==> config.mk <==
export PLATFORM = ihp-sg13g2
export DESIGN_NAME = mul16x16_seq
export DESIGN_NICKNAME = d
export VERILOG_FILES = /design/src/rtl/mul16x16_seq_pkg.sv /design/src/rtl/mul16x16_seq_core.sv /design/src/rtl/mul16x16_seq.sv
export SDC_FILE = /design/constraint.sdc
export NUM_CORES = 1
export LEC_CHECK = 0
export BUFFER_PORTS_ARGS = -buffer_cell sg13g2_buf_2
export CORE_UTILIZATION = 45
export DETAILED_ROUTE_END_ITERATION = 10
export PLACE_DENSITY_LB_ADDON = 0.25
export SYNTH_ARGS = -nofsm -noshare
export SYNTH_HDL_FRONTEND = slang
export SYNTH_SLANG_ARGS = --single-unit
==> constraint.sdc <==
create_clock -name clk -period 12.27 [get_ports clk]
set_input_delay 0.6135 -clock clk [delete_from_list [all_inputs] [get_ports clk]]
set_output_delay 0.6135 -clock clk [all_outputs]
set_load 0.005 [all_outputs]
==> src/rtl/mul16x16_seq_pkg.sv <==
// Shared definitions for the sequential 16x16 multiplier: widths, FSM encoding,
// step decoding and the small vedic building blocks used by the 8x8 core.
package mul16x16_seq_pkg;

    localparam int OPW   = 16;
    localparam int HALFW = 8;
    localparam int PW    = 32;
    localparam int PPW   = 2 * HALFW;

    typedef enum logic [1:0] {
        IDLE = 2'd0,
        MUL  = 2'd1,
        DONE = 2'd2
    } state_t;

    // Which operand halves feed the core on a given step.
    typedef struct packed {
        logic a_hi;
        logic b_hi;
    } half_sel_t;

    function automatic half_sel_t step_sel(input logic [1:0] step);
        half_sel_t s;
        s.a_hi = step[0];
        s.b_hi = step[1];
        return s;
    endfunction

    // Partial-product weight: 8 bits per high half taking part.
    function automatic logic [4:0] step_shift(input logic [1:0] step);
        logic [4:0] halves;
        halves = 5'(step[0]) + 5'(step[1]);
        return halves << 3;
    endfunction

    // 2x2 vedic cell: vertical and crosswise terms with a half-adder carry.
    function automatic logic [3:0] vedic2(input logic [1:0] x, input logic [1:0] y);
        logic c1;
        logic [3:0] r;
        r[0] = x[0] & y[0];
        r[1] = (x[1] & y[0]) ^ (x[0] & y[1]);
        c1   = (x[1] & y[0]) & (x[0] & y[1]);
        r[2] = (x[1] & y[1]) ^ c1;
        r[3] = (x[1] & y[1]) & c1;
        return r;
    endfunction

    function automatic logic [7:0] vedic4(input logic [3:0] x, input logic [3:0] y);
        logic [3:0] q0, q1, q2, q3;
        q0 = vedic2(x[1:0], y[1:0]);
        q1 = vedic2(x[3:2], y[1:0]);
        q2 = vedic2(x[1:0], y[3:2]);
        q3 = vedic2(x[3:2], y[3:2]);
        return {4'b0, q0} + {2'b0, q1, 2'b0} + {2'b0, q2, 2'b0} + {q3, 4'b0};
    endfunction

endpackage

==> src/rtl/mul16x16_seq_core.sv <==
// Combinational 8x8 unsigned vedic multiplier, built from four 4x4 vedic
// blocks whose products are recombined with their half-word weights.
module mul8x8
    import mul16x16_seq_pkg::*;
(
    input  logic [HALFW-1:0] a,
    input  logic [HALFW-1:0] b,
    output logic [PPW-1:0]   p
);

    logic [7:0] quad [4];

    // quad[0]=alo*blo, quad[1]=ahi*blo, quad[2]=alo*bhi, quad[3]=ahi*bhi
    generate
        for (genvar gi = 0; gi < 4; gi++) begin : g_quad
            assign quad[gi] = vedic4(a[(gi % 2) * 4 +: 4], b[(gi / 2) * 4 +: 4]);
        end
    endgenerate

    assign p = {8'b0, quad[0]}
             + {4'b0, quad[1], 4'b0}
             + {4'b0, quad[2], 4'b0}
             + {quad[3], 8'b0};

endmodule

==> src/rtl/mul16x16_seq.sv <==
// Sequential 16x16 unsigned multiplier: one shared 8x8 core is stepped over
// the four half-word pairs and the shifted partial products are accumulated.
module mul16x16_seq
    import mul16x16_seq_pkg::*;
(
    input  logic           clk,
    input  logic           rst_n,
    input  logic           clear,
    input  logic           in_valid,
    output logic           in_ready,
    input  logic [OPW-1:0] a,
    input  logic [OPW-1:0] b,
    output logic           out_valid,
    input  logic           out_ready,
    output logic [PW-1:0]  p,
    output logic           busy
);

    state_t         state_reg, state_next;
    logic [1:0]     step_reg, step_next;
    logic [OPW-1:0] a_reg, a_next;
    logic [OPW-1:0] b_reg, b_next;
    logic [PW-1:0]  acc_reg, acc_next;

    half_sel_t        sel;
    logic [HALFW-1:0] core_a, core_b;
    logic [PPW-1:0]   pp;
    logic [PW-1:0]    pp_shifted;

    always_comb begin
        sel        = step_sel(step_reg);
        core_a     = sel.a_hi ? a_reg[OPW-1:HALFW] : a_reg[HALFW-1:0];
        core_b     = sel.b_hi ? b_reg[OPW-1:HALFW] : b_reg[HALFW-1:0];
        pp_shifted = {{(PW - PPW){1'b0}}, pp} << step_shift(step_reg);
    end

    mul8x8 u_core (
        .a (core_a),
        .b (core_b),
        .p (pp)
    );

    always_comb begin
        state_next = state_reg;
        step_next  = step_reg;
        a_next     = a_reg;
        b_next     = b_reg;
        acc_next   = acc_reg;
        in_ready   = 1'b0;
        out_valid  = 1'b0;
        busy       = 1'b1;

        case (state_reg)
            IDLE: begin
                in_ready = 1'b1;
                busy     = 1'b0;
            end
            DONE:    out_valid = 1'b1;
            default: ;
        endcase

        // Abort wins over every transition, including a same-cycle accept.
        if (clear) begin
            state_next = IDLE;
            step_next  = 2'd0;
            acc_next   = '0;
        end else begin
            case (state_reg)
                IDLE: begin
                    if (in_valid) begin
                        a_next     = a;
                        b_next     = b;
                        acc_next   = '0;
                        step_next  = 2'd0;
                        state_next = MUL;
                    end
                end
                MUL: begin
                    acc_next  = acc_reg + pp_shifted;
                    step_next = step_reg + 2'd1;
                    if (step_reg == 2'd3) begin
                        state_next = DONE;
                    end
                end
                DONE: begin
                    if (out_ready) begin
                        state_next = IDLE;
                    end
                end
                default: state_next = IDLE;
            endcase
        end
    end

    always_ff @(posedge clk or negedge rst_n) begin
        if (!rst_n) begin
            state_reg <= IDLE;
            step_reg  <= 2'd0;
            a_reg     <= '0;
            b_reg     <= '0;
            acc_reg   <= '0;
        end else begin
            state_reg <= state_next;
            step_reg  <= step_next;
            a_reg     <= a_next;
            b_reg     <= b_next;
            acc_reg   <= acc_next;
        end
    end

    assign p = acc_reg;

endmodule
==> ihp-sg13g2_excerpts/config.mk <==
# Some lines of ihp-sg13g2/config.mk
# The design's config.mk overrides what is set with ?=.
export DONT_USE_CELLS += \
sg13g2_lgcp_1 \
sg13g2_sighold \
sg13g2_slgcp_1 \
sg13g2_dfrbp_2
export MIN_ROUTING_LAYER    ?= Metal2
export MAX_ROUTING_LAYER    ?= Metal5
==> ihp-sg13g2_excerpts/tech.lef <==
# Some lines of ihp-sg13g2/lef/sg13g2_tech.lef
LAYER Metal2
  TYPE ROUTING ;
  DIRECTION VERTICAL ;
  PITCH 0.48 ;
  WIDTH 0.20 ;
END Metal2
LAYER Metal3
  TYPE ROUTING ;
  DIRECTION HORIZONTAL ;
  PITCH 0.42 ;
  WIDTH 0.20 ;
END Metal3
LAYER Metal4
  TYPE ROUTING ;
  DIRECTION VERTICAL ;
  PITCH 0.48 ;
  WIDTH 0.20 ;
END Metal4
LAYER Metal5
  TYPE ROUTING ;
  DIRECTION HORIZONTAL ;
  PITCH 0.42 ;
  WIDTH 0.20 ;
END Metal5
# Some lines of ihp-sg13g2/lef/sg13g2_stdcell.lef
SITE CoreSite
  CLASS CORE ;
  SIZE 0.48 BY 3.78 ;
END CoreSite
==> ihp-sg13g2_excerpts/setRC.tcl <==
# Some lines of ihp-sg13g2/setRC.tcl
# kohm/um and pF/um, for estimates until the routed wires are extracted.
set_layer_rc -layer Metal2 -resistance 2.53519E-03 -capacitance 1.69121E-04
set_layer_rc -layer Metal3 -resistance 1.54329E-03 -capacitance 1.82832E-04
set_layer_rc -layer Metal4 -resistance 6.31424E-04 -capacitance 1.66454E-04
set_layer_rc -layer Metal5 -resistance 6.84051E-04 -capacitance 8.57431E-05
set_wire_rc -signal -resistance 2.07259E-03 -capacitance 1.73072E-04
set_wire_rc -clock -resistance 2.48603E-03 -capacitance 1.44812E-04
==> ihp-sg13g2_excerpts/cells.lib <==
/* An excerpt, not the whole library; the values are those that the flow read. Cells: for some kinds
   of gate, the type with the most instances after synthesis of the first run. Some cells of the
   worst setup path after synthesis of the first run are included. Delay tables are given for some
   arcs of that path, cut to the rows and columns near its slews and loads. Of an arc's conditions,
   only those that set its delay on the path are kept. Further tables are examples, with their first
   few index points only. Other cells, attributes and tables are omitted. */
/* ihp-sg13g2/lib/sg13g2_stdcell_typ_1p20V_25C.lib */
library (sg13g2_stdcell_typ_1p20V_25C) {
  delay_model : table_lookup;
  capacitive_load_unit (1,pf);
  leakage_power_unit : "1pW";
  time_unit : "1ns";
  voltage_unit : "1V";
  nom_temperature : 25;
  nom_voltage : 1.2;
  operating_conditions (sg13g2_stdcell_typ_1p20V_25C) {
    process : 1;
    temperature : 25;
    voltage : 1.2;
  }
  power_lut_template (POWER_7x7ds1) {
    variable_1 : input_transition_time;
    variable_2 : total_output_net_capacitance;
  }
  lu_table_template (TIMING_DELAY_7x7ds1) {
    variable_1 : input_net_transition;
    variable_2 : total_output_net_capacitance;
  }
  cell (sg13g2_a21o_2) {
    area : 14.5152;
    pin (X) {
      direction : "output";
      function : "((A1*A2)+B1)";
      max_capacitance : 0.6;
      timing () {
        related_pin : "A1";
        timing_sense : positive_unate;
        timing_type : combinational;
        when : "!B1";
        cell_rise (TIMING_DELAY_7x7ds1) {
          index_1 ("0.0966, 0.174, 0.3294");
          index_2 ("0.001, 0.0468, 0.078");
          values ( \
            "0.124011, 0.201969, 0.246074", \
            "0.15128, 0.230672, 0.274911", \
            "0.191153, 0.274413, 0.318119" \
          );
        }
      }
    }
    pin (A1) {
      direction : "input";
      capacitance : 0.00289873;
      rise_capacitance : 0.00286464;
      fall_capacitance : 0.00293283;
    }
    pin (A2) {
      direction : "input";
      capacitance : 0.00289238;
      rise_capacitance : 0.00291945;
      fall_capacitance : 0.00286531;
    }
    pin (B1) {
      direction : "input";
      capacitance : 0.00274853;
      rise_capacitance : 0.00279527;
      fall_capacitance : 0.00270179;
    }
  }
  cell (sg13g2_a21oi_1) {
    area : 9.072;
    cell_leakage_power : 114.477;
    pin (Y) {
      direction : "output";
      function : "!((A1*A2)+B1)";
      max_capacitance : 0.3;
      internal_power () {
        related_pin : "B1";
        rise_power (POWER_7x7ds1) {
          index_1 ("0.0186, 0.0966, 0.174");
          index_2 ("0.001, 0.0234, 0.039");
          values ( \
            "0.00220478, 0.00264468, 0.0026041", \
            "0.00214634, 0.00240001, 0.00244723", \
            "0.00229774, 0.00232475, 0.00238325" \
          );
        }
      }
    }
    pin (A1) {
      direction : "input";
      capacitance : 0.00301392;
      rise_capacitance : 0.00298592;
      fall_capacitance : 0.00304192;
    }
    pin (A2) {
      direction : "input";
      capacitance : 0.00304949;
      rise_capacitance : 0.00309582;
      fall_capacitance : 0.00300316;
    }
    pin (B1) {
      direction : "input";
      capacitance : 0.00287829;
      rise_capacitance : 0.0029488;
      fall_capacitance : 0.00280779;
    }
  }
  cell (sg13g2_and2_1) {
    area : 9.072;
    pin (X) {
      direction : "output";
      function : "(A*B)";
      max_capacitance : 0.3;
      timing () {
        related_pin : "B";
        timing_sense : positive_unate;
        timing_type : combinational;
        cell_fall (TIMING_DELAY_7x7ds1) {
          index_1 ("0.0186, 0.0966");
          index_2 ("0.001, 0.0234, 0.039");
          values ( \
            "0.0614448, 0.117965, 0.153018", \
            "0.0973659, 0.155017, 0.190214" \
          );
        }
      }
    }
    pin (A) {
      direction : "input";
      capacitance : 0.00254256;
      rise_capacitance : 0.00254437;
      fall_capacitance : 0.00254074;
    }
    pin (B) {
      direction : "input";
      capacitance : 0.00253612;
      rise_capacitance : 0.0025895;
      fall_capacitance : 0.00248274;
    }
  }
  cell (sg13g2_buf_1) {
    area : 7.2576;
    cell_leakage_power : 110.317;
    pin (X) {
      direction : "output";
      function : "A";
      max_capacitance : 0.3;
    }
    pin (A) {
      direction : "input";
      capacitance : 0.00226339;
      rise_capacitance : 0.00229273;
      fall_capacitance : 0.00223405;
    }
  }
  cell (sg13g2_buf_16) {
    area : 45.36;
    pin (X) {
      direction : "output";
      function : "A";
      max_capacitance : 4.8;
      timing () {
        related_pin : "A";
        timing_sense : positive_unate;
        timing_type : combinational;
        cell_rise (TIMING_DELAY_7x7ds1) {
          index_1 ("0.0186, 0.0966, 0.174");
          index_2 ("0.001, 0.3744, 0.624");
          values ( \
            "0.0559696, 0.129942, 0.174003", \
            "0.09361, 0.168776, 0.212744", \
            "0.118026, 0.195208, 0.238981" \
          );
        }
      }
    }
    pin (A) {
      direction : "input";
      capacitance : 0.0170499;
      rise_capacitance : 0.0173358;
      fall_capacitance : 0.016764;
    }
  }
  cell (sg13g2_dfrbpq_1) {
    area : 48.9888;
    pin (Q) {
      direction : "output";
      function : "IQ";
      max_capacitance : 0.3;
      timing () {
        related_pin : "CLK";
        timing_sense : non_unate;
        timing_type : rising_edge;
        cell_rise (TIMING_DELAY_7x7ds1) {
          index_1 ("0.0186, 0.0966, 0.174");
          index_2 ("0.001, 0.0234");
          values ( \
            "0.156312, 0.221556", \
            "0.193883, 0.259702", \
            "0.219552, 0.28525" \
          );
        }
      }
    }
    pin (CLK) {
      direction : "input";
      capacitance : 0.00276968;
      rise_capacitance : 0.00296935;
      fall_capacitance : 0.00253673;
    }
    pin (D) {
      direction : "input";
      capacitance : 0.00141962;
      rise_capacitance : 0.00140953;
      fall_capacitance : 0.00142972;
    }
    pin (RESET_B) {
      direction : "input";
      capacitance : 0.00508666;
      rise_capacitance : 0.00509659;
      fall_capacitance : 0.00507838;
    }
    ff (IQ,IQN) {
      clear : "RESET_B'";
      clocked_on : "CLK";
      next_state : "D";
    }
  }
  cell (sg13g2_nand2_1) {
    area : 7.2576;
    cell_leakage_power : 81.2456;
    pin (Y) {
      direction : "output";
      function : "!(A*B)";
      max_capacitance : 0.3;
    }
    pin (A) {
      direction : "input";
      capacitance : 0.00288593;
      rise_capacitance : 0.00292764;
      fall_capacitance : 0.00284422;
    }
    pin (B) {
      direction : "input";
      capacitance : 0.00297812;
      rise_capacitance : 0.00309603;
      fall_capacitance : 0.0028602;
    }
  }
  cell (sg13g2_nor2_1) {
    area : 7.2576;
    cell_leakage_power : 82.9235;
    pin (Y) {
      direction : "output";
      function : "!(A+B)";
      max_capacitance : 0.3;
    }
    pin (A) {
      direction : "input";
      capacitance : 0.00304068;
      rise_capacitance : 0.00301218;
      fall_capacitance : 0.00306918;
    }
    pin (B) {
      direction : "input";
      capacitance : 0.00291906;
      rise_capacitance : 0.00299277;
      fall_capacitance : 0.00284534;
    }
  }
  cell (sg13g2_nor2_2) {
    area : 10.8864;
    pin (Y) {
      direction : "output";
      function : "!(A+B)";
      max_capacitance : 0.3;
      timing () {
        related_pin : "B";
        timing_sense : negative_unate;
        timing_type : combinational;
        cell_fall (TIMING_DELAY_7x7ds1) {
          index_1 ("0.0186, 0.0966");
          index_2 ("0.001, 0.0234");
          values ( \
            "0.0197571, 0.0476104", \
            "0.0386333, 0.0870498" \
          );
        }
      }
    }
    pin (A) {
      direction : "input";
      capacitance : 0.00580332;
      rise_capacitance : 0.0057576;
      fall_capacitance : 0.00584904;
    }
    pin (B) {
      direction : "input";
      capacitance : 0.00560432;
      rise_capacitance : 0.00575112;
      fall_capacitance : 0.00545751;
    }
  }
  cell (sg13g2_o21ai_1) {
    area : 9.072;
    cell_leakage_power : 126.64;
    pin (Y) {
      direction : "output";
      function : "!((A1+A2)*B1)";
      max_capacitance : 0.3;
      timing () {
        related_pin : "B1";
        timing_sense : negative_unate;
        timing_type : combinational;
        when : "(!A1 * A2)";
        cell_rise (TIMING_DELAY_7x7ds1) {
          index_1 ("0.0186, 0.0966, 0.174");
          index_2 ("0.001, 0.0234");
          values ( \
            "0.0262113, 0.103863", \
            "0.049992, 0.147256", \
            "0.0625123, 0.18345" \
          );
        }
      }
      internal_power () {
        related_pin : "B1";
        rise_power (POWER_7x7ds1) {
          index_1 ("0.0186, 0.0966");
          index_2 ("0.001, 0.0234");
          values ( \
            "0.00172614, 0.00224959", \
            "0.00156982, 0.00200902" \
          );
        }
      }
    }
    pin (A1) {
      direction : "input";
      capacitance : 0.00337155;
      rise_capacitance : 0.00346418;
      fall_capacitance : 0.00327892;
    }
    pin (A2) {
      direction : "input";
      capacitance : 0.0033406;
      rise_capacitance : 0.00352754;
      fall_capacitance : 0.00315366;
    }
    pin (B1) {
      direction : "input";
      capacitance : 0.00320963;
      rise_capacitance : 0.00329962;
      fall_capacitance : 0.00311964;
    }
  }
  cell (sg13g2_or3_1) {
    area : 12.7008;
    pin (X) {
      direction : "output";
      function : "(A+B+C)";
      max_capacitance : 0.3;
      timing () {
        related_pin : "C";
        timing_sense : positive_unate;
        timing_type : combinational;
        cell_fall (TIMING_DELAY_7x7ds1) {
          index_1 ("0.0186, 0.0966, 0.174");
          index_2 ("0.001, 0.0234");
          values ( \
            "0.11264, 0.18736", \
            "0.141305, 0.216676", \
            "0.164365, 0.241043" \
          );
        }
      }
    }
    pin (A) {
      direction : "input";
      capacitance : 0.00259423;
      rise_capacitance : 0.00260481;
      fall_capacitance : 0.00258366;
    }
    pin (B) {
      direction : "input";
      capacitance : 0.00252763;
      rise_capacitance : 0.00256438;
      fall_capacitance : 0.00249088;
    }
    pin (C) {
      direction : "input";
      capacitance : 0.00240308;
      rise_capacitance : 0.00249939;
      fall_capacitance : 0.00230678;
    }
  }
}
== After elaboration in Yosys (flattened, before gate mapping) ==
Cells that the tools add are included.
Widths: inputs -> output; s select.

* Bits in registers: 68
* Output and inout bits: 35

* Reductions and logical operators: 5
* Mux-type cells: 16
* Bitwise operators: 129
* Shift operators: 1
* Add/sub/neg operators: 18
* Equality and inequality tests: 6

{| class="wikitable"
|+ Operator list
! cell !! count
|-
| $and 1x1->1 || 96
|-
| $mux 32 || 2
|-
| $pmux 32 s2 || 1
|-
| $add 32x32->32 || 1
|-
| $add 8x6->8 || 4
|-
| $add 8x8->8 || 4
|-
| $shl 16x5->32 || 1
|-
| $xor 1x1->1 || 32
|-
| $add 4x6->7 || 4
|-
| $add 16x12->16 || 1
|-
| $add 16x16->16 || 1
|-
| $mux 8 || 2
|-
| $add 8x12->13 || 1
|-
| $mux 2 || 6
|-
| $ne 3x3->1 const B || 3
|-
| $pmux 2 s3 || 1
|-
| $reduce_and 3->1 || 2
|-
| $eq 2x2->1 const B || 2
|-
| $pmux 2 s2 || 1
|-
| $mux 1 || 3
|-
| $reduce_bool 3->1 || 1
|-
| $add 1x1->2 || 1
|-
| $add 2x1->2 const B || 1
|-
| $eq 2x1->1 const B || 1
|-
| 3 further kinds || 3
|}

== Depth between registers and ports, before layout ==
Gate-level depths: netlist of the first run.

* Depth in word-level cells: 14
* Gate-level depth with buffers: 51

== By module ==
A second synthesis of the first run with hierarchy kept.

* Cell total of the unflattened synthesis: 1,257
* Area, all modules: 15,411.2 µm²

{| class="wikitable"
|+ By module, submodules not included
! module !! instances !! area an instance (µm²) !! cells an instance
|-
| mul16x16_seq || 1 || 9,339.1 || 656
|-
| mul8x8 || 1 || 6,072.2 || 601
|}

== Least setup slack after synthesis of the first run ==
No wires, ideal clock.

* Path type: flip-flop to flip-flop
* Start: register step_reg[0]
* End: register acc_reg[30] (netlist: p[30])
* Cell stages (with the launch flop): 51
* Data required time: 12,142 ps
* Buffers on the path: 11
* Arrival time: 5,821 ps
* Library setup time: 128 ps
* Period minus slack after synthesis: 5,949 ps
* Slack: 6,321 ps
* Cell sequence: dfrbpq_1 -> buf_16 -> mux2_1 -> buf_4 -> and2_1 -> buf_4 -> a21o_1 -> a221oi_1 -> a21o_2 -> buf_8 -> nor2_2 -> a22oi_1 -> buf_4 -> xnor2_1 -> a221oi_1 -> buf_4 -> buf_8 -> o21ai_1 -> (+15 left out) -> a21oi_2 -> o21ai_1 -> a221oi_1 -> o21ai_1 -> a22oi_1 -> o21ai_1 -> a21oi_2 -> or2_1 -> buf_8 -> nand3_1 -> a21o_1 -> or3_1 -> buf_4 -> and2_1 -> a221oi_1 -> a22oi_1 -> or3_1 -> o21ai_1

* Longest elaborated chain between the ends: 14

{| class="wikitable"
|+ RTL lines
! element !! line !! source
|-
| start: declaration || mul16x16_seq.sv:20 || <nowiki>logic [1:0] step_reg, step_next;</nowiki>
|-
| start signal: assignment || mul16x16_seq.sv:104 || <nowiki>step_reg <= step_next;</nowiki>
|-
| $mux 8 || mul16x16_seq.sv:32 || <nowiki>core_a = sel.a_hi ? a_reg[OPW-1:HALFW] : a_reg[HALFW-1:0];</nowiki>
|-
| $and 1x1->1 || mul16x16_seq_pkg.sv:41, mul16x16_seq_pkg.sv:42 ||
|-
| $and 1x1->1 || mul16x16_seq_pkg.sv:42 || <nowiki>c1 = (x[1] & y[0]) & (x[0] & y[1]);</nowiki>
|-
| $xor 1x1->1 or $and 1x1->1 (tied branches) || mul16x16_seq_pkg.sv:43, mul16x16_seq_pkg.sv:44 ||
|-
| $add 4x6->7 || mul16x16_seq_pkg.sv:54 || <nowiki>return {4'b0, q0} + {2'b0, q1, 2'b0} + {2'b0, q2, 2'b0} + {q3, 4'b0};</nowiki>
|-
| $add 8x6->8 || mul16x16_seq_pkg.sv:54 ||
|-
| $add 8x8->8 || mul16x16_seq_pkg.sv:54 ||
|-
| $add 8x12->13 || mul16x16_seq_core.sv:21 || <nowiki>+ {4'b0, quad[1], 4'b0}</nowiki>
|-
| $add 16x12->16 || mul16x16_seq_core.sv:22 || <nowiki>+ {4'b0, quad[2], 4'b0}</nowiki>
|-
| $add 16x16->16 || mul16x16_seq_core.sv:23 || <nowiki>+ {quad[3], 8'b0};</nowiki>
|-
| $shl 16x5->32 * || mul16x16_seq.sv:34 || <nowiki>pp_shifted = {{(PW - PPW){1'b0}}, pp} << step_shift(step_reg);</nowiki>
|-
| $add 32x32->32 * || mul16x16_seq.sv:79 || <nowiki>acc_next = acc_reg + pp_shifted;</nowiki>
|-
| $pmux 32 s2 * || mul16x16_seq.sv:68 || <nowiki>case (state_reg)</nowiki>
|-
| $mux 32 * || mul16x16_seq.sv:63 || <nowiki>if (clear) begin</nowiki>
|-
| end signal: assignment || mul16x16_seq.sv:107 || <nowiki>acc_reg <= acc_next;</nowiki>
|-
| end: declaration || mul16x16_seq.sv:23 || <nowiki>logic [PW-1:0] acc_reg, acc_next;</nowiki>
|}

Mark *: on every way between the ends. The rest lies on a longest branch, timed or not.
A chain may end at the register's enable or synchronous reset.

== Worst setup path after layout of the first run ==
* Start: register step_reg[1]
* End: register acc_reg[30] (netlist: p[30])

* Longest elaborated chain between the ends: 14

{| class="wikitable"
|+ RTL lines
! element !! line !! source
|-
| $mux 8 || mul16x16_seq.sv:33 || <nowiki>core_b = sel.b_hi ? b_reg[OPW-1:HALFW] : b_reg[HALFW-1:0];</nowiki>
|-
| $and 1x1->1 || mul16x16_seq_pkg.sv:41, mul16x16_seq_pkg.sv:42 ||
|-
| $and 1x1->1 || mul16x16_seq_pkg.sv:42 ||
|-
| $xor 1x1->1 or $and 1x1->1 (tied branches) || mul16x16_seq_pkg.sv:43, mul16x16_seq_pkg.sv:44 ||
|-
| $add 4x6->7 || mul16x16_seq_pkg.sv:54 ||
|-
| $add 8x6->8 || mul16x16_seq_pkg.sv:54 ||
|-
| $add 8x8->8 || mul16x16_seq_pkg.sv:54 ||
|-
| $add 8x12->13 || mul16x16_seq_core.sv:21 ||
|-
| $add 16x12->16 || mul16x16_seq_core.sv:22 ||
|-
| $add 16x16->16 || mul16x16_seq_core.sv:23 ||
|-
| $shl 16x5->32 * || mul16x16_seq.sv:34 ||
|-
| $add 32x32->32 * || mul16x16_seq.sv:79 ||
|-
| $pmux 32 s2 * || mul16x16_seq.sv:68 ||
|-
| $mux 32 * || mul16x16_seq.sv:63 ||
|}

Marks and branches as above.

== Use of the excerpt's cells after synthesis of the first run ==
{| class="wikitable"
|+ Cells by type
! cell !! count !! area of all instances (µm²)
|-
| o21ai_1 || 161 || 1,460.6
|-
| nand2_1 || 121 || 878.2
|-
| nor2_1 || 109 || 791.1
|-
| a21oi_1 || 97 || 880.0
|-
| buf_1 || 69 || 500.8
|-
| dfrbpq_1 || 68 || 3,331.2
|-
| and2_1 || 59 || 535.2
|-
| or3_1 || 12 || 152.4
|-
| buf_16 || 2 || 90.7
|-
| a21o_2 || 2 || 29.0
|-
| nor2_2 || 2 || 21.8
|-
| types not in the excerpt (26) || 548 || 6,717.6
|-
| total || 1,250 || 15,388.6
|}

== Slew, load and delay along the worst setup path after synthesis of the first run ==
No wires, ideal clock.

* Path type: flip-flop to flip-flop
* Launch clock arrival: 0.0000 ns

{| class="wikitable"
|+ Arcs
! cell !! timing arc !! transitions !! input slew (ns) !! fanout !! load capacitance (pF) !! arc delay (ns) !! arrival at the output (ns)
|-
| dfrbpq_1 || CLK -> Q || rise -> rise || 0.0000 || 1 || 0.0173 || 0.1948 || 0.1948
|-
| buf_16 || A -> X || rise -> rise || 0.0798 || 5 || 0.0349 || 0.0923 || 0.2872
|-
| mux2_1 || S -> X || rise -> fall || 0.0254 || 1 || 0.0036 || 0.1490 || 0.4362
|-
| buf_4 || A -> X || fall -> fall || 0.0373 || 6 || 0.0161 || 0.0819 || 0.5181
|-
| and2_1 || A -> X || fall -> fall || 0.0280 || 1 || 0.0036 || 0.0668 || 0.5849
|-
| buf_4 || A -> X || fall -> fall || 0.0234 || 6 || 0.0174 || 0.0762 || 0.6610
|-
| a21o_1 || A2 -> X || fall -> fall || 0.0285 || 1 || 0.0030 || 0.1102 || 0.7712
|-
| a221oi_1 || A2 -> Y || fall -> rise || 0.0275 || 4 || 0.0151 || 0.2481 || 1.0193
|-
| a21o_2 || A1 -> X || rise -> rise || 0.2552 || 1 || 0.0087 || 0.1858 || 1.2051
|-
| buf_8 || A -> X || rise -> rise || 0.0436 || 6 || 0.0258 || 0.0778 || 1.2829
|-
| nor2_2 || B -> Y || rise -> fall || 0.0274 || 7 || 0.0200 || 0.0475 || 1.3304
|-
| a22oi_1 || B1 -> Y || fall -> rise || 0.0561 || 1 || 0.0039 || 0.0889 || 1.4194
|-
| (+27 left out) || - || - || - || - || - || - || -
|-
| a21oi_2 || A2 -> Y || fall -> rise || 0.0942 || 2 || 0.0059 || 0.0928 || 4.7204
|-
| or2_1 || A -> X || rise -> rise || 0.0695 || 1 || 0.0087 || 0.1034 || 4.8238
|-
| buf_8 || A -> X || rise -> rise || 0.0470 || 8 || 0.0278 || 0.0802 || 4.9040
|-
| nand3_1 || C -> Y || rise -> fall || 0.0286 || 2 || 0.0059 || 0.0903 || 4.9943
|-
| a21o_1 || A2 -> X || fall -> fall || 0.0838 || 2 || 0.0080 || 0.1468 || 5.1411
|-
| or3_1 || C -> X || fall -> fall || 0.0423 || 1 || 0.0036 || 0.1298 || 5.2710
|-
| buf_4 || A -> X || fall -> fall || 0.0361 || 4 || 0.0163 || 0.0815 || 5.3524
|-
| and2_1 || B -> X || fall -> fall || 0.0281 || 2 || 0.0060 || 0.0784 || 5.4308
|-
| a221oi_1 || B1 -> Y || fall -> rise || 0.0313 || 1 || 0.0031 || 0.1185 || 5.5493
|-
| a22oi_1 || A1 -> Y || rise -> fall || 0.1087 || 2 || 0.0053 || 0.1001 || 5.6494
|-
| or3_1 || C -> X || fall -> fall || 0.0712 || 1 || 0.0031 || 0.1391 || 5.7885
|-
| o21ai_1 || B1 -> Y || fall -> rise || 0.0350 || 1 || 0.0014 || 0.0327 || 5.8212
|}

* Arrival time: 5.8212 ns
* Data required time: 12.1422 ns
* Slack: 6.3210 ns

==> reports/qor.yml, run 1 <==
finish:
  area_growth_pct: 6.79
  multi_input_area_um2: 10800
  nets: 1358
  drive_gt1_share_pct: 8.19
  antennaDiodeCount: 0
  largest_reg_flops: 32
  fillers: 2052
  seqCellArea_um2: 3330
clock_tree:
  clk_pin_slew_ns: 0.03
  cts_setup_buffers: 0
  cts_max_level: 4
  cts.sink_count: 68
  ctsResizeCount: 0
  cts_tree: "done"
  ctsRootBufferMaster: "buf_8"
  cts_inserted_buffers: 17
  clk_latency_ns: 0.30
  cts_buffer_depth: 2
  holdBufCountCts: 0
route:
  drcViolationCount: 0
  dr.first_iter.drc_count: 459
  routed_wl_um: 33400
  vias_per_cell: 6.67
  wl_per_cell_um: 25.1
  dr.pass1.iters: 5
  vias: 8882
  antenna_left: 0
sta:
  tns_ns: 0
  fmax_mhz: 130
  hold_viol: 0
  slew_violations: 0
  drv_fanout: 1
  rsz0062_at_grt: "no"
  setup_viol: 0
  worstMarginPinSlew_ns: 0.621
  period_share_pct: 62.8
  fin_worst_skew_ns: 0.00986
  fin_crit_ns: 7.71
  slew_headroom_pct: 75.2
logic_synthesis:
  ys_warn_count: 1
  synth_cell_types: 37
  avgSynthCellArea_um2: 12.3
  synth-seq-cells: 68
  syn_inst: 1250
  seq_area_frac_synth_pct: 21.6
  yosysMostFrequentCell: "o21ai_1"
  post_synth_main_area_contributors: "dfrbpq_1 (22%), o21ai_1 (9.5%), mux2_1 (7.8%)"
  syn_area_um2: 15400
  synth_top_area_share_pct: 21.6
  synthFlopType: "dfrbpq_1"
  syn-num-nets: 1287
  ys_top_cells_by_count: "o21ai_1 (161), nand2_1 (121), nor2_1 (109)"
  synth_top_area_cell: "dfrbpq_1"
critical_path:
  cp-end-kind: "flop"
  crit_type: "flop to flop"
  cp_slowest_cell: "a221oi_1"
  rr_worst_depth: 43
  timing.rr.end: "p[30]"
  cp_max_fo: 8
  r2r_slack_ns: 4.56
  max_stage_delay_ns: 0.45
  r2r-start: "step_reg[1]"
  start_kind: "flop"
  critPathRequiredTime_ns: 12.44
  cpMostUsedCell: "o21ai_1"
  cp.arrival_ns: 7.88
placed_design:
  place_hpwl_um: 27200
  place_congestion: 0.520
  port_buffers: 71
floorplan:
  coreArea_um2: 33400
  rows: 48
  die-area_um2: 48400
  die_y_um: 220
  io_pins: 72
  die_width_um: 220
  initial_core_util_pct: 46.0
  nWellTaps: 0
global_routing:
  grt_max_degree: 17
  overflow: 0
  grt_pass1_wl_um: 53300
  grt_pass1_vias: 8649
  grt_usage_pct: 9.17
  antenna_found_initial: 0
status:
  violations: "max-fanout violations"
  outcome: "finished with violations"
min_path:
  min-delay-start: "p[18]"
  hold_end: "p[18]"
  min_path_type: "flop to flop"
  holdPathStages: 2
job:
  maxCapViolCount: 0
## cells in the final DEF, fill, tap and decap left out, types with 18 or more instances in the layout
cell type / instances
o21ai_1: 161
nand2_1: 121
nor2_1: 109
a21oi_1: 97
buf_1: 84
buf_2: 71
dfrbpq_1: 68
mux2_1: 66
xnor2_1: 66
inv_1: 60
and2_1: 59
a21o_1: 42
nand3_1: 41
a22oi_1: 31
a221oi_1: 30
nand2b_1: 24
nor2b_1: 23
xor2_1: 23
nor3_1: 22
nand4_1: 18
## worst max-delay path, delay by kind of cell (launching register included)
family | cells | cell delay, ns
xor gates and xnor gates | 2 | 0.52
AOI/OAI and AO/OA | 25 | 3.96
buffers and inverters | 4 | 0.77
and+or+nand+nor | 11 | 1.84
muxes | 1 | 0.24
DFF | 1 | 0.26
## kinds of logic (layout without fill, tap and decap cells)
| logic type | Yosys count | after routing | synth area share (%) |
|---|---|---|---|
| and+or+nand+nor | 503 | 503 | 29.0 |
| AOI/OAI and AO/OA | 372 | 372 | 24.7 |
| buffers and inverters | 152 | 233 | 8.42 |
| xor gates and xnor gates | 89 | 89 | 8.39 |
| DFF | 68 | 68 | 21.6 |
| muxes | 66 | 66 | 7.78 |
## layout make-up
class                   count  area share (%)
multi-input cells        1030            65.5
flip-flops and latches     68            20.3
repair buffers            155            7.63
clock buffers              17            4.56
inverters                  49            1.66
clock inverters            12           0.397
## metrics by stage
step                cell area [um2]  cells  worst slack (ns)  utilization [%]  hold slack, ns
floorplan                     15400   1250              6.32                -           0.285
finish                        16400   1331              4.56             49.1           0.302
global placement              15600   1302              5.02             46.7           0.298
CTS                           16400   1331              4.66             49.1           0.304
global route                  16400   1331              3.86             49.1           0.316
detailed placement            15600   1302              4.70             46.7           0.295
## layer usage
metal	share of wire (%)	vias up	GRT usage (%)	routed length, um
Metal3	48	241	15.7	16100
Metal4	4.2	3	0.446	1390
Metal2	48	4074	21.1	15900
Metal1	-	4564	-	-
Metal5	0.033	-	0	11
## worst max-delay path by stage
| stage | from | endpoint | slack, ns |
|---|---|---|---|
| floorplan | step_reg[0] | p[30] | 6.32 |
| global placement | step_reg[1] | p[31] | 5.02 |
| detailed placement | step_reg[1] | p[30] | 4.70 |
| CTS | step_reg[1] | p[30] | 4.66 |
| global route | step_reg[0] | p[30] | 3.86 |
| finish | step_reg[1] | p[30] | 4.56 |
Power of run 1 is left out: the tool's default activity adds up to more than one toggle a clock period on the data nets, which glitch-free logic cannot reach.
==> inputs of run 2 (changes only) <==
==> constraint.sdc (replaced) <==
create_clock -name clk -period 7.1 [get_ports clk]
set_input_delay 0.355 -clock clk [delete_from_list [all_inputs] [get_ports clk]]
set_output_delay 0.355 -clock clk [all_outputs]
set_load 0.005 [all_outputs]
==> run 2 against run 1 <==
The flow still finishes with violations (max-fanout violations); final cell count grew 5.9%; utilization grew 2.0 points; first-iteration DRC count grew 12%; hold slack lost 0.094 ns; sequential share of layout area shrank 0.78 points; critical path depth grew 12; non-clock buffer count grew 79; flip-flop and latch count is the same; final area grew 4.1%; global-route usage grew 0.10 points; clock-buffer cell count is the same; routed wire length grew 3.8%.
==> reports/qor.yml, run 2 (synthesis results as in run 1) <==
status:
  outcome: "finished with violations"
  violations: "max-fanout violations"
critical_path:
  crit_type: "flop to flop"
  cp-end-kind: "flop"
  max_stage_delay_ns: 0.27  # -0.18 ns
  cpMostUsedCell: "buf_1"
  path_delay_family: "compound AO/OA/AOI/OAI gates"
  crit_cells: 55  # +28%
  rr_worst_depth: 55  # +28%
  cp_max_fo: 8  # unchanged
  cp.arrival_ns: 6.94  # -0.94 ns
  timing.rr.end: "p[23]"
  critPathRequiredTime_ns: 7.28  # -5.16 ns
  r2r-start: "step_reg[0]"
  path_buf_inv: 22  # +18
  cp_slowest_cell: "xnor2_1"
  start_kind: "flop"
  crit_path_end: "p[23]"
  worstSetupStartpoint: "step_reg[0]"
  r2r_slack_ns: 0.34  # -4.22 ns
floorplan:
  nWellTaps: 0  # unchanged
  coreArea_um2: 33400  # unchanged
  die_width_um: 220  # unchanged
  initial_core_util_pct: 46.0  # unchanged
  rows: 48  # unchanged
  die-area_um2: 48400  # unchanged
  die_y_um: 220  # unchanged
  io_pins: 72  # unchanged
finish:
  largest_reg_flops: 32  # unchanged
  most-common-layout-cells: "o21ai_1 (161), buf_1 (142), nand2_1 (120)"
  drive_gt1_share_pct: 10.2  # +2.0 points
  antennaDiodeCount: 0  # unchanged
  final_common_cell: "o21ai_1"
  finalNonFillerCells: 1410  # +5.9%
  final_area_um2: 17100  # +4.1%
  nets: 1437  # +5.8%
  fillers: 2083  # +1.5%
  area_growth_pct: 11.2
sta:
  slew_violations: 0  # unchanged
  setup_viol: 0  # unchanged
  slew_headroom_pct: 79.2  # +4.0 points
  fmax_mhz: 148  # +14%
  drv_fanout: 1  # unchanged
  worstMarginPinSlew_ns: 0.521  # -0.100 ns
  fin_worst_skew_ns: 0.00842  # -0.00144 ns
  fin_ws_ns: 0.338  # -4.22 ns
  tns_ns: 0  # unchanged
  hold_viol: 0  # unchanged
  period_share_pct: 95.2  # +32 points
  fin_crit_ns: 6.76  # -0.948 ns
route:
  wl_per_cell_um: 24.6  # -2.0%
  drcViolationCount: 0  # unchanged
  dr.first_iter.drc_count: 513  # +12%
  antenna_left: 0  # unchanged
  vias: 9269  # +4.4%
  routed_wl_um: 34600  # +3.8%
  vias_per_cell: 6.57  # -1.5%
  dr.pass1.iters: 5  # unchanged
clock_tree:
  holdBufCountCts: 0  # unchanged
  cts.sink_count: 68  # unchanged
  cts_tree: "done"
  cts_max_level: 4  # unchanged
  clk_pin_slew_ns: 0.03  # about the same
  ctsRootBufferMaster: "buf_8"
  cts_buffer_depth: 2  # unchanged
  clk_latency_ns: 0.30  # about the same
  cts_inserted_buffers: 17  # unchanged
global_routing:
  grt_max_degree: 17  # unchanged
  grt_usage_pct: 9.28  # +0.10 points
  grt_pass1_wl_um: 53700  # +0.87%
  grt_pass1_vias: 8728  # +0.91%
  overflow: 0  # unchanged
  antenna_found_initial: 0  # unchanged
job:
  maxCapViolCount: 0  # unchanged
placed_design:
  place_congestion: 0.575  # +11%
  post-place-ws_ns: 0.122  # -4.57 ns
  dp_cells: 1323  # +1.6%
  port_buffers: 71  # unchanged
  place_area_um2: 15800  # +1.0%
  place_hpwl_um: 27600  # +1.3%
min_path:
  holdPathStages: 2  # unchanged
  min_path_type: "input port to flop"
## run 2: changes by cell type in the layout (fill, tap and decap cells not counted), moves of 2 or more
cell	change
mux2_2	+4
buf_2	+19
nor3_2	+2
mux2_1	-4
dfrbpq_2	+2
dfrbpq_1	-2
nor3_1	-2
buf_1	+58
## run 2: worst min path at each step
stage | from | endpoint | slack (ns)
after floorplan | p[18] | p[18] | 0.29
after global placement | p[18] | p[18] | 0.30
after detailed placement | p[18] | p[18] | 0.31
after CTS | clear | state_reg[1] | 0.18
after global routing | clear | state_reg[1] | 0.18
final | clear | state_reg[1] | 0.21
## run 2: stage by stage
step           util (%)  hold slack, ns
2_1_floorplan         -           0.285
3_3_place_gp       47.2           0.300
3_5_place_dp       47.2           0.306
4_1_cts            49.6           0.183
5_1_grt            51.2           0.181
6_report           51.2           0.208
## run 2: metal layers
layer   up-vias  GRT usage [%]  wire length (um)
Metal2     4239           21.6             16400
Metal5        -              0                19
Metal1     4731              -                 -
Metal3      292           15.8             16400
Metal4        7          0.246              1840
## run 2: timing repair
item	in CTS	in global routing
endpoints found under the setup margin	0	7
gates resized for setup	0	20
setup buffers	0	58
## run 2: area by class of cell
type	instances	area, um2	area share (%)
Multi-Input combinational cell	1030	10800	63.1
Clock buffer	17	749	4.38
Sequential cell	68	3330	19.5
Clock inverter	12	65.3	0.382
Timing Repair Buffer	234	1890	11.0
Inverter	49	272	1.59
Power of run 2 is left out for the same reason.
==> inputs of run 3 (changes only) <==
--- a/config.mk
+++ b/config.mk
@@ -6,9 +6,11 @@
 export NUM_CORES = 1
 export LEC_CHECK = 0
 export BUFFER_PORTS_ARGS = -buffer_cell sg13g2_buf_2
-export CORE_UTILIZATION = 45
+export CORE_UTILIZATION = 60
+export CTS_CLUSTER_DIAMETER = 200
 export DETAILED_ROUTE_END_ITERATION = 10
 export PLACE_DENSITY_LB_ADDON = 0.25
+export SLEW_MARGIN = 20
 export SYNTH_ARGS = -nofsm -noshare
 export SYNTH_HDL_FRONTEND = slang
 export SYNTH_SLANG_ARGS = --single-unit
==> run 3 against run 2 <==
The run still ends with max-fanout violations unresolved; clock skew grew 0.0063 ns; flip-flop and latch count stayed put; hold slack better by 0.0012 ns; routed wire length increased by 3.6%; via count increased by 4.4%; clock-buffer cell count unchanged; global-route usage rose by 2.8 points; maximum frequency barely moved; sequential share of layout area grew 0.13 points; critical path type unchanged; highest routed layer unchanged.
==> reports/qor.yml, run 3 (synthesis results as in run 1) <==
route:
  drcViolationCount: 0  # unchanged
  routed_wl_um: 35900  # +3.6%
  antenna_left: 0  # unchanged
  drt-metal2-wl_um: 16800  # +2.1%
  dr.pass1.iters: 5  # unchanged
  dr_wl_metal4_um: 2680  # +45%
  vias: 9674  # +4.4%
  wl_per_cell_um: 25.7  # +4.7%
  vias_per_cell: 6.93  # +5.5%
  dr.first_iter.drc_count: 778  # +52%
  dr_wl_metal3_um: 16400  # about the same
finish:
  antennaDiodeCount: 0  # unchanged
  largest_reg_flops: 32  # unchanged
  area_growth_pct: 10.4
  final_area_um2: 17000  # -0.70%
  nets: 1422  # -1.0%
  most-common-layout-cells: "o21ai_1 (161), buf_1 (129), nand2_1 (119)"
  drive_gt1_share_pct: 10.2  # -0.034 points
  fillers: 1254  # -40%
  seqCellArea_um2: 3330  # about the same
  multi_input_area_um2: 10800  # about the same
  final_common_cell: "o21ai_1"
sta:
  period_share_pct: 95.2  # about the same
  hold_viol: 0  # unchanged
  tns_ns: 0  # unchanged
  slew_violations: 0  # unchanged
  slew_headroom_pct: 82.4  # +3.2 points
  fin_ws_ns: 0.338  # +0.000494 ns
  setup_viol: 0  # unchanged
  fmax_mhz: 148  # about the same
  worstMarginPinSlew_ns: 0.441  # -0.0806 ns
  drv_fanout: 1  # unchanged
  fin_worst_skew_ns: 0.0147  # +0.00630 ns
  fin_crit_ns: 6.76  # -0.000494 ns
critical_path:
  cp.arrival_ns: 6.94  # about the same
  max_stage_delay_ns: 0.25  # -0.02 ns
  cp_slowest_cell: "mux2_2"
  crit_type: "flop to flop"
  path_delay_family: "compound AO/OA/AOI/OAI gates"
  cp_max_fo: 8  # unchanged
  cpMostUsedCell: "o21ai_1"
  start_kind: "flop"
  path_buf_inv: 8  # -64%
  cp-end-kind: "flop"
  critPathRequiredTime_ns: 7.28  # about the same
clock_tree:
  holdBufCountCts: 0  # unchanged
  ctsRootBufferMaster: "buf_8"
  cts_inserted_buffers: 17  # unchanged
  cts_buffer_depth: 2  # unchanged
  clk_pin_slew_ns: 0.03  # about the same
  cts_tree: "done"
  cts_max_level: 4  # unchanged
  clk_latency_ns: 0.31  # about the same
  cts.sink_count: 68  # unchanged
placed_design:
  place_congestion: 0.580  # +0.71%
  place_area_um2: 15700  # -0.44%
  port_buffers: 71  # unchanged
  place_hpwl_um: 27500  # -0.19%
  post-place-ws_ns: -0.0569  # -0.179 ns
job:
  maxCapViolCount: 0  # unchanged
status:
  outcome: "finished with violations"
  violations: "max-fanout violations"
floorplan:
  die-area_um2: 38100  # -21%
  die_y_um: 195  # -11%
  die_width_um: 195  # -11%
  initial_core_util_pct: 62.1  # +16 points
  coreArea_um2: 24800  # -26%
  io_pins: 72  # unchanged
  rows: 41  # -15%
  nWellTaps: 0  # unchanged
global_routing:
  grt_pass1_wl_um: 55900  # +4.1%
  grt_max_degree: 17  # unchanged
  grt_pass1_vias: 8995  # +3.1%
  overflow: 0  # unchanged
  antenna_found_initial: 0  # unchanged
  grt_usage_pct: 12.1  # +2.8 points
min_path:
  min_path_type: "input port to flop"
[run 3: timing repair]
action                                  in CTS  in global routing
endpoints found under the setup margin       2                  8
setup buffers                                3                 49
resized for setup                            0                 21
pin swaps                                    1                 30
[run 3: stage by stage]
| stage | utilization [%] | hold slack [ns] | std cells |
|---|---|---|---|
| 2_1_floorplan | - | 0.285 | 1250 |
| 3_3_place_gp | 63.4 | 0.303 | 1314 |
| 3_5_place_dp | 63.4 | 0.306 | 1314 |
| 4_1_cts | 66.8 | 0.190 | 1346 |
| 5_1_grt | 68.6 | 0.182 | 1395 |
| 6_report | 68.6 | 0.209 | 1395 |
[run 3: per-layer routing]
metal   track usage [%]  vias to the layer above  part of all wire, %
Metal5                0                        -                 0.21
Metal2             28.8                     4453                   47
Metal3             19.8                      496                   46
Metal4            0.832                       16                  7.5
Metal1                -                     4709                    -
[run 3: area by class of cell]
class                   instances  share of cell area, %
clock inverters                12                  0.384
inverters                      49                   1.61
multi-input cells            1030                   63.6
clock buffers                  17                   4.41
repair buffers                219                   10.4
flip-flops and latches         68                   19.6
[run 3: final timing paths]
check	start	endpoint	slack, ns	cells past startpoint
max in group asynchronous	rst_n	b_reg[13]	5.99	4
worst min register to register	p[8]	p[8]	0.31	1
worst max-delay path	step_reg[0]	p[31]	0.34	46
worst max register to register	step_reg[0]	p[31]	0.34	46
min in group asynchronous	rst_n	p[29]	0.35	1
worst min-delay path	clear	state_reg[1]	0.21	2
Power of run 3 is left out for the same reason.
